--- src/rtl/bsg_source_sync_calib_seq_pkg.sv ---
// Shared types and helpers for the source-synchronous calibration sequencer.
package bsg_source_sync_calib_seq_pkg;

  typedef enum logic [2:0] {
    IDLE,
    PREPARE,
    RUN,
    NEXT,
    DONE,
    FAIL
  } calib_seq_state_e;

  // Lowest non-bypassed test index strictly above cur; tests (activation) if none remain.
  // Call with cur = -1 to find the first test of a sequence.
  function automatic int next_test_index(input int cur, input int tests, input logic [31:0] bypass);
    int r;
    r = tests;
    for (int i = 31; i >= 0; i--) begin
      if (i > cur && i < tests && !bypass[i]) r = i;
    end
    return r;
  endfunction

endpackage

--- src/rtl/bsg_source_sync_calib_seq_timer.sv ---
// Free-running up-counter, cleared on demand, flagging the prepare-hold and RUN-timeout limits.
module bsg_source_sync_calib_seq_timer #(
  parameter int lg_prepare_hold_cycles_p = 6,
  parameter int lg_timeout_cycles_p      = 12
) (
  input  logic clk_i,
  input  logic reset_i,
  input  logic clear_i,
  output logic prepare_tc_o,
  output logic timeout_tc_o
);

  localparam int width_lp = (lg_prepare_hold_cycles_p > lg_timeout_cycles_p)
                            ? lg_prepare_hold_cycles_p : lg_timeout_cycles_p;

  logic [width_lp-1:0] count_r;

  always_ff @(posedge clk_i or posedge reset_i) begin
    if (reset_i)      count_r <= '0;
    else if (clear_i) count_r <= '0;
    else              count_r <= count_r + width_lp'(1);
  end

  assign prepare_tc_o = (count_r == width_lp'((1 << lg_prepare_hold_cycles_p) - 1));
  assign timeout_tc_o = (count_r == width_lp'((1 << lg_timeout_cycles_p) - 1));

endmodule

--- src/rtl/bsg_source_sync_calib_sequencer.sv ---
// Steps the channel-control master through each non-bypassed calibration test, then activation.
// Optional per-index timeout retry: define BSG_SOURCE_SYNC_CALIB_SEQ_RETRY_EN.
module bsg_source_sync_calib_sequencer
  import bsg_source_sync_calib_seq_pkg::*;
#(
  parameter int               tests_p                  = 5,
  parameter int               lg_prepare_hold_cycles_p = 6,
  parameter int               lg_timeout_cycles_p      = 12,
  parameter logic [tests_p-1:0] bypass_test_p          = '0,
  parameter int               max_retries_p            = 3
) (
  input  logic                               clk_i,
  input  logic                               reset_i,
  input  logic                               start_i,
  input  logic [tests_p:0]                   test_pass_i,
  output logic [$clog2(tests_p+1)-1:0]       calibration_state_o,
  output logic                               calib_prepare_o,
  output logic                               channel_active_o,
  output logic                               done_o,
  output logic                               error_o,
  output logic [$clog2(max_retries_p+1)-1:0] retry_count_o
);

  localparam int idx_w_lp     = $clog2(tests_p+1);
  localparam int retry_w_lp   = $clog2(max_retries_p+1);
  localparam int first_idx_lp = next_test_index(-1, tests_p, 32'(bypass_test_p));

  calib_seq_state_e      state_r, state_n;
  logic [idx_w_lp-1:0]   idx_r, idx_n;
  logic [retry_w_lp-1:0] retry_r, retry_n;
  logic                  prepare_tc, timeout_tc;

  // Any state change restarts the count, so each PREPARE and RUN is timed from zero.
  bsg_source_sync_calib_seq_timer #(
    .lg_prepare_hold_cycles_p(lg_prepare_hold_cycles_p),
    .lg_timeout_cycles_p     (lg_timeout_cycles_p)
  ) timer (
    .clk_i       (clk_i),
    .reset_i     (reset_i),
    .clear_i     (state_n != state_r),
    .prepare_tc_o(prepare_tc),
    .timeout_tc_o(timeout_tc)
  );

  always_comb begin
    state_n = state_r;
    idx_n   = idx_r;
    retry_n = retry_r;
    case (state_r)
      IDLE, DONE, FAIL: begin
        if (start_i) begin
          state_n = PREPARE;
          idx_n   = idx_w_lp'(first_idx_lp);
          retry_n = '0;
        end
      end
      PREPARE: if (prepare_tc) state_n = RUN;
      RUN: begin
        // A pass seen on the terminal timeout cycle takes priority.
        if (test_pass_i[idx_r]) begin
          state_n = (idx_r == idx_w_lp'(tests_p)) ? DONE : NEXT;
        end else if (timeout_tc) begin
`ifdef BSG_SOURCE_SYNC_CALIB_SEQ_RETRY_EN
          if (retry_r < retry_w_lp'(max_retries_p)) begin
            retry_n = retry_r + retry_w_lp'(1);
            state_n = PREPARE;
          end else begin
            state_n = FAIL;
          end
`else
          state_n = FAIL;
`endif
        end
      end
      NEXT: begin
        idx_n   = idx_w_lp'(next_test_index(int'(idx_r), tests_p, 32'(bypass_test_p)));
        retry_n = '0;
        state_n = PREPARE;
      end
      default: state_n = IDLE;
    endcase
  end

  // Status outputs are registered from the next state so they line up with state_r.
  always_ff @(posedge clk_i or posedge reset_i) begin
    if (reset_i) begin
      state_r          <= IDLE;
      idx_r            <= '0;
      retry_r          <= '0;
      calib_prepare_o  <= 1'b1;
      channel_active_o <= 1'b0;
      done_o           <= 1'b0;
      error_o          <= 1'b0;
    end else begin
      state_r          <= state_n;
      idx_r            <= idx_n;
      retry_r          <= retry_n;
      calib_prepare_o  <= (state_n == IDLE) || (state_n == PREPARE) || (state_n == FAIL);
      channel_active_o <= (state_n == DONE);
      done_o           <= (state_n == DONE);
      error_o          <= (state_n == FAIL);
    end
  end

  assign calibration_state_o = idx_r;
  assign retry_count_o       = retry_r;

endmodule

--- config.mk ---
export PLATFORM = asap7
export DESIGN_NAME = bsg_source_sync_calib_sequencer
export DESIGN_NICKNAME = d
export VERILOG_FILES = /design/src/rtl/bsg_source_sync_calib_seq_pkg.sv /design/src/rtl/bsg_source_sync_calib_seq_timer.sv /design/src/rtl/bsg_source_sync_calib_sequencer.sv
export SDC_FILE = /design/constraint.sdc
export NUM_CORES = 1
export LEC_CHECK = 0
export BUFFER_PORTS_ARGS = -buffer_cell BUFx2_ASAP7_75t_R
export CORE_ASPECT_RATIO = 1.75
export CORE_MARGIN = 1
export CORE_UTILIZATION = 35
export CORNER = WC
export CTS_CLUSTER_SIZE = 8
export DETAILED_ROUTE_END_ITERATION = 8
export GPL_TIMING_DRIVEN = 1
export SYNTH_ARGS = -nofsm -noshare
export SYNTH_HDL_FRONTEND = slang
export SYNTH_SLANG_ARGS = --single-unit
--- constraint.sdc ---
# times in ps, capacitances in fF
create_clock -name clk_i -period 1180 [get_ports clk_i]
set_input_delay 118 -clock clk_i [delete_from_list [all_inputs] [get_ports clk_i]]
set_output_delay 118 -clock clk_i [all_outputs]
set_load 0.5 [all_outputs]
# Word-level counts from Yosys, hierarchy flattened
# Cells that the tools add are included.
[word_totals]
input_bits = 9
register_bits = 23
wordCells = 50
out_inout_bits = 9
[classes]
mux = 17
n_eq_ne = 13
order_cmp = 5
addsub = 1
reduce_logical = 7
[op_table]
columns = ["op", "count"]
rows = [
  ["2-to-1 mux 3 bit", 9],
  ["== test 3 bit, second input constant", 5],
  ["adder 12 x 1 -> 12 bit, second input constant", 1],
  ["== test 12 bit, second input constant", 1],
  ["== test 12 x 6 -> 1 bit, second input constant", 1],
  ["2-to-1 mux 12 bit", 1],
  ["case mux 3 bit (4 select lines)", 1],
  ["== test 3 x 1 -> 1 bit, second input constant", 2],
  ["== test 3 x 2 -> 1 bit, second input constant", 2],
  ["greater-than comparator 2 x 3 -> 1 bit, first input constant", 2],
  ["zero test 3 bit", 2],
  ["case mux 3 bit (2 select lines)", 1],
  ["less-than comparator 3 x 4 -> 1 bit, second input constant", 1],
  ["case mux 2 bit (2 select lines)", 1],
  ["binary-select mux 1 bit (select 3 bit)", 1],
  ["greater-than comparator 1 x 3 -> 1 bit, first input constant", 1],
  ["greater-than comparator 3 bit, first input constant", 1],
  ["inequality test 3 bit", 1],
  ["OR reduction 3 bit", 1],
  ["logical OR 1 bit", 2],
  ["2-to-1 mux 1 bit", 2],
  ["2-to-1 mux 2 bit", 1],
  ["inequality test 2 bit, second input constant", 1],
  ["AND reduction 2 bit", 1],
  ["nonzero test 2 bit", 1],
]

# Depth between registers and ports, before layout
# Gate-level depths: netlist (run 1).
[depth]
word_depth = 7
mapped_depth = 8

# Modules after synthesis
# Synthesis (run 1) repeated with hierarchy kept, for this count alone.
[unflattened]
hier_cells = 141
area_unflattened_um2 = 19.975
[modules_own_cells]
columns = ["mod", "area_each_um2", "n_inst", "cells_each"]
rows = [
  ["bsg_source_sync_calib_sequencer", 10.468, 1, 83],
  ["bsg_source_sync_calib_seq_timer", 9.506, 1, 58],
]

# Worst setup path after synthesis (run 1)
# Ideal clock, no wire load.
[synth_timing]
kind = "flip-flop to flip-flop"
start = "register timer.count_r[0]"
end = "register timer.count_r[6]"
required_time_ps = 1143.9
path_buffers = 2
arrival_time_ps = 503.4
stages_incl_launch_ff = 9
setup_time_ps = 36.1
path_slack_ps = 640.5
cell_sequence = "DFFASRHQNx1 -> OR4x1 -> BUFx3 -> OR3x1 -> OR4x1 -> NAND2x2 -> OA221x2 -> BUFx6f -> AND4x2"
[synth_via]
elab_chain_len = 6
elab_cells_between_ends = 9
cone_classes = "add/sub: 1; eq/ne: 3; mux: 5"
[synth_lines]
columns = ["element", "line_no", "source"]
rows = [
  ["start, declared", "bsg_source_sync_calib_seq_timer.sv:16", "logic [width_lp-1:0] count_r;"],
  ["start signal, assigned", "bsg_source_sync_calib_seq_timer.sv:21", "else count_r <= count_r + width_lp'(1);"],
  ["== test 12 bit", "bsg_source_sync_calib_seq_timer.sv:25", "assign timeout_tc_o = (count_r == width_lp'((1 << lg_timeout_cycles_p) - 1));"],
  ["2-to-1 mux 3 bit", "bsg_source_sync_calib_sequencer.sv:62", "end else if (timeout_tc) begin"],
  ["2-to-1 mux 3 bit", "bsg_source_sync_calib_sequencer.sv:60", "if (test_pass_i[idx_r]) begin"],
  ["case mux 3 bit (4 select lines)", "bsg_source_sync_calib_sequencer.sv:49", "case (state_r)"],
  ["inequality test 3 bit", "bsg_source_sync_calib_sequencer.sv:40", ".clear_i (state_n != state_r),"],
  ["2-to-1 mux 12 bit (*)", "bsg_source_sync_calib_seq_timer.sv:20", "else if (clear_i) count_r <= '0;"],
]
# Mark *: on every way between the ends. The rest lies on a longest branch, timed or not.
# A chain may end at the register's enable or synchronous reset.

# Worst setup path after layout (run 1)
[layout_timing]
start = "register timer.count_r[0]"
end = "register timer.count_r[9]"
# The elaborated chain is that of the path after synthesis.

==> results of run 1 <==
[cells in the mapped netlist (2+ instances only)]
library cell,instances
OA211x2,2
AND2x2,8
XOR2x2,3
OR3x1,8
NAND2x2,2
AND4x1,4
OR2x2,5
OAI21x1,4
INVx1,14
NAND2x1,12
AOI21x1,4
NOR2x1,2
DFFASRHQNx1,21
AND4x2,7
AO21x1,9
OR4x1,4
BUFx2,8
AND3x1,6
[tightest hold or removal path, stage by stage]
cell and delay [ps]:
BUFx2 25, AO21x1 30, AOI22x1 15
[cell families after synthesis]
kind of cell / Yosys count / synth area share
compound gates: 26 / 0.167
buf+inv: 25 / 0.0798
flops: 21 / 0.427
other cells: 2 / 0.00469
xor+xnor: 3 / 0.0258
simple gates: 58 / 0.296
[power by group]
group	leakage (nW)	switching, mW	internal, mW	total, mW
Combinational	163	0.0111	0.0140	0.0253
Clock	3.77	0.00472	0.00269	0.00741
Sequential	45.3	0.00555	0.0189	0.0244
Total	212	0.0213	0.0356	0.0571
[metrics by stage]
step	setup slack (ps)	area (um^2)
2_1_floorplan	640	19.6
5_1_grt	594	22.2
4_1_cts	611	22.2
6_report	612	22.2
3_3_place_gp	626	21.9
3_5_place_dp	616	21.9
[routing by layer]
metal  vias up  routed length, um  GRT usage
M7           -                  0          0
M6           0                  0          0
M5           0                  9     0.0135
M4          12                 18     0.0112
M3          47                189      0.113
M2         698                108     0.0897
M1         499                  -          -
[sequential cells by signal, summed over array words and instances, names as in the netlist]
signal,flops
timer.count_r,12
calib_prepare_o,1
done_o,1
error_o,1
state_r,3
calibration_state_o,3
[how the worst max path moves through the flow]
stage                startpoint                to  slack (ps)  depth (start not counted)
2_1_floorplan  timer.count_r[0]  timer.count_r[6]         640                          8
3_3_place_gp   timer.count_r[0]  timer.count_r[9]         626                          6
3_5_place_dp   timer.count_r[0]  timer.count_r[5]         616                          6
4_1_cts        timer.count_r[0]  timer.count_r[5]         611                          6
5_1_grt        timer.count_r[0]  timer.count_r[5]         594                          6
6_report       timer.count_r[0]  timer.count_r[9]         612                          6
[area by class of cell]
cell class	count	share of cell area
repair buffers	16	0.0525
well taps	70	0.0918
multi-input cells	87	0.409
clock buffers	4	0.0131
tie cells	23	0.0452
inverters	15	0.0302
flip-flops and latches	21	0.358
==> metrics, run 1 <==
Tightest Pin Transition=around 150 ps; Worst R2R End=timer.count_r[9]; CTS buffer count=3; largest area contributor in the synthesized netlist=DFFASRHQNx1; critical path capture point type=flop; Critical Path RT=between 1000 and 1500 ps; ranking of synthesized cells by area=DFFASRHQNx1 43%, NAND2x1 5.6%, AND4x2 4.4%, AO21x1 4.2%, AND2x2 3.8%; Multi-input gate area=between 9 and 10 um^2; drt pass-1 iters=2; minimum clock period=around 570 ps; PD cells=around 2600 mW/mm^2; largest net degree at the start of global routing=22; max-slew violation count=0; fill cell total of the finished layout=288; Util after Layout=0.431; CTS Sinks=21; DRT iter0 DRCs=28; P&R area growth vs syn=19.3%; Reg2Reg Depth=6; Hold Path Depth=3; number of global-route vias before repair=1249; Yosys top cell area share=0.427; HP Class=in2reg; FMAX=~1800 MHz; Initial Utilization=0.362; # rows=35; #FFs+latches synth=21; die width=7.52 um; Critical R2R Launch=timer.count_r[0]; RSZ-0062 raised after global routing=false; slowest CP cell=DFFASRHQNx1; Static Leak=212 nW; Setup Skew=6.86 ps; worst stage delay on the critical path=128 ps; Total Negative Setup Slacks=0 ps; crit path cell chain=OR4x1 > OR3x1 > OR4x1 > NAND2x2 > OA221x2 > AND4x2; most frequent cells in the layout=21 x DFFASRHQNx1, 21 x TIEHIx1, 20 x BUFx2, 14 x INVx1, 12 x NAND2x1; Most used DFF post-synth=DFFASRHQNx1; startpoint types=flop; worst hold start=start_i; Cell Area, Synth=18.6 um^2; I/O pin total=18; Routability Congestion=0.513; Ys Warns=1; Diodes inserted=0; Hold EP=calibration_state_o[2]; H-Tree Depth=1; hold slack=88.0 ps; post_cts resized=0; post-route ant nets=0; clk slew on worst S/H paths=53 ps; sequential fraction of the synthesis area=0.427; Final Hold Viols=0; crit path max fanout=12; asr flop ratio synth=1.00; first-pass GRT wire length=552 um; number of buffers and inverters on the critical path=0; final setup vio count=0; max_cap viols=0; slew margin rel.=0.537; Die Y=11.7 um; number of distinct library cells after synthesis=30; flop-to-flop setup slack=roughly 600 ps; final net count=176; Crit path arrival time=612 ps; VDD IR max=940 uV; Post-route DRC=0; Port Buffers=15; placed cell count=232; Storage cell area=7.96 um^2; die area=87.6 um^2; Root Buffer=BUFx2; Final HPWL DP=258 um; worst skew pair latency=69 ps; CTS Hold Bufs=0; Core Area=51.5 um^2; drt wl/cell=around 1.4 um; CTS tree=built; Non-Filler Instances=236; CP Class=reg2reg; Synth Area per Inst=0.138 um^2; cell mode on critical path=OR4x1; layout cell share with drive strength beyond 1=0.313; Clock Tree Buf Depth=2; Post-CTS Setup Bufs=0; vias per cell=5.32; Tcrit/Tclk final=0.482; CP top delay family=simple AND/OR/NAND/NOR gates; total track usage=0.0476; status=finished, final reports clean; Pwr Total=~0.057 mW; gr ovfl total=0; Cells after Synth=135; final WL=325 um; vias=about 1.3k
No activity file was read; power rests on OpenSTA's default activity.
==> run 2, diff against run 1 <==
- clock period: 1180 -> 578 ps (I/O delays scaled with it)
==> metrics, run 2 (synthesis gave the netlist of run 1 again) <==
highest routed layer=M5; crit path max fanout=12 (unchanged); post_cts resized=0 (unchanged); M2 wire length=106 um (-1.9%); worst stage delay on the critical path=123 ps (-5 ps); number of buffers and inverters on the critical path=1 (+1); worst hold start=start_i; M3 wire length=206 um (+9.0%); H-Tree Depth=1 (unchanged); CTS tree=built; DRT iter0 DRCs=10 (-64%); startpoint types=flop; Diodes inserted=0 (unchanged); Largest Register=timer.count_r; Die Y=11.7 um (unchanged); CP Class=reg2reg; I/O pin total=18 (unchanged); CP top delay family=simple AND/OR/NAND/NOR gates; Initial Utilization=0.362 (unchanged); post-route cell area=22.5 um^2 (+0.98%); slew margin rel.=0.393 (-0.144); Clock Tree Buf Depth=2 (unchanged); M4 wire length=22 um (+22%); Pwr Total=0.119 mW (+110%); Largest register FFs=12 (unchanged); Final Hold Viols=0 (unchanged); worst skew pair latency=69 ps (about the same); PD cells=5280 mW/mm^2 (+110%); gr ovfl total=0 (unchanged); Setup Skew=7.53 ps (+0.670 ps); final WL=346 um (+6.5%); CTS Hold Bufs=0 (unchanged); most frequent cells in the layout=23 x BUFx2, 21 x DFFASRHQNx1, 21 x TIEHIx1, 14 x INVx1, 12 x NAND2x1; placed inst area=22.2 um^2 (+1.0%); Port Buffers=15 (unchanged); drt wl/cell=1.45 um (+5.1%); cell mode on critical path=OR4x1; FMAX=1870 MHz (+6.0%); Root Buffer=BUFx2; layout cell share with drive strength beyond 1=0.325 (+0.0122); vias=1320 (+5.1%); critical path capture point type=flop; HP Class=in2reg; Final HPWL DP=283 um (+9.8%); vias per cell=5.52 (+3.8%); fill cell total of the finished layout=269 (-6.6%); Post-CTS Setup Bufs=0 (unchanged); Place WS=51.9 ps (-564 ps); final net count=179 (+1.7%); max-slew violation count=0 (unchanged); Routability Congestion=0.505 (-1.5%); total track usage=0.0505 (+0.00290); placed cell count=235 (+1.3%); Crit path arrival time=602 ps (-9 ps); final worst slack=41.9 ps (-570 ps); post-route ant nets=0 (unchanged); CTS buffer count=3 (unchanged); number of global-route vias before repair=1278 (+2.3%); first-pass GRT wire length=576 um (+4.3%); crit path cell chain=OR4x1 > BUFx2 > OR4x1 > OR2x2 > AO21x1 > OA221x2 > AND4x2; CTS Sinks=21 (unchanged); minimum clock period=536 ps (-32.2 ps); clk slew on worst S/H paths=54 ps (about the same); RSZ-0062 raised after global routing=false; P&R area growth vs syn=20.5%; slowest CP cell=DFFASRHQNx1; Post-route DRC=0 (unchanged); VDD IR max=1940 uV (+110%); die width=7.52 um (unchanged); die area=87.6 um^2 (unchanged); Tcrit/Tclk final=0.927 (+0.446); Critical Path RT=644 ps (-579 ps); status=finished, final reports clean; commonest non-fill, non-tap cell in the layout=BUFx2; Non-Filler Instances=239 (+1.3%); # rows=35 (unchanged); drt pass-1 iters=2 (unchanged); max_cap viols=0 (unchanged); Static Leak=216 nW (+1.8%); largest net degree at the start of global routing=15 (-32%); Total Negative Setup Slacks=0 ps (unchanged); Tightest Pin Transition=194 ps (+46.2 ps); worst setup path start=timer.count_r[1]; final setup vio count=0 (unchanged); Critical R2R Launch=timer.count_r[1]; Core Area=51.5 um^2 (unchanged)
## run 2: layout make-up
cell class / instances / area [um^2] / share of cell area
multi-input cells: 87 / 9.10 / 0.405
flip-flops and latches: 21 / 7.96 / 0.355
well taps: 70 / 2.04 / 0.0909
repair buffers: 19 / 1.39 / 0.0617
tie cells: 23 / 1.01 / 0.0448
inverters: 15 / 0.671 / 0.0299
clock buffers: 4 / 0.292 / 0.0130
## run 2: worst paths after layout
check / end / slack, ps / depth (start not counted)
max reg2reg: timer.count_r[5] / 42 / 7
min: calibration_state_o[2] / 27 / 3
max: timer.count_r[5] / 42 / 7
min in group asynchronous: timer.count_r[10] / 27 / 2
max in group asynchronous: timer.count_r[3] / 421 / 3
min reg2reg: calibration_state_o[2] / 101 / 1
## run 2: metrics by stage
stage	hold slack, ps	utilization
floorplan	79.7	-
global placement	103	0.430
detailed placement	104	0.430
CTS	26.5	0.436
global route	26.7	0.436
finish	27.2	0.436
## run 2: worst register-to-register path, delay by kind of cell, from the launching register on
family	cells	stage delay, ps
flops	1	123
compound gates	2	117
simple gates	4	247
buf+inv	1	47
## run 2: where the power goes
part           leakage, nW  internal, mW  switching [mW]  total (mW)
Combinational          167        0.0298          0.0248      0.0548
Sequential            45.3        0.0385          0.0101      0.0486
Clock                 3.77       0.00549         0.00969      0.0152
## run 2: metal layers
layer | up-vias | global-route usage
M7 | - | 0
M6 | 0 | 0
M5 | 0 | 0.0167
M4 | 13 | 0.00883
M3 | 67 | 0.126
M2 | 735 | 0.0875
M1 | 505 | -
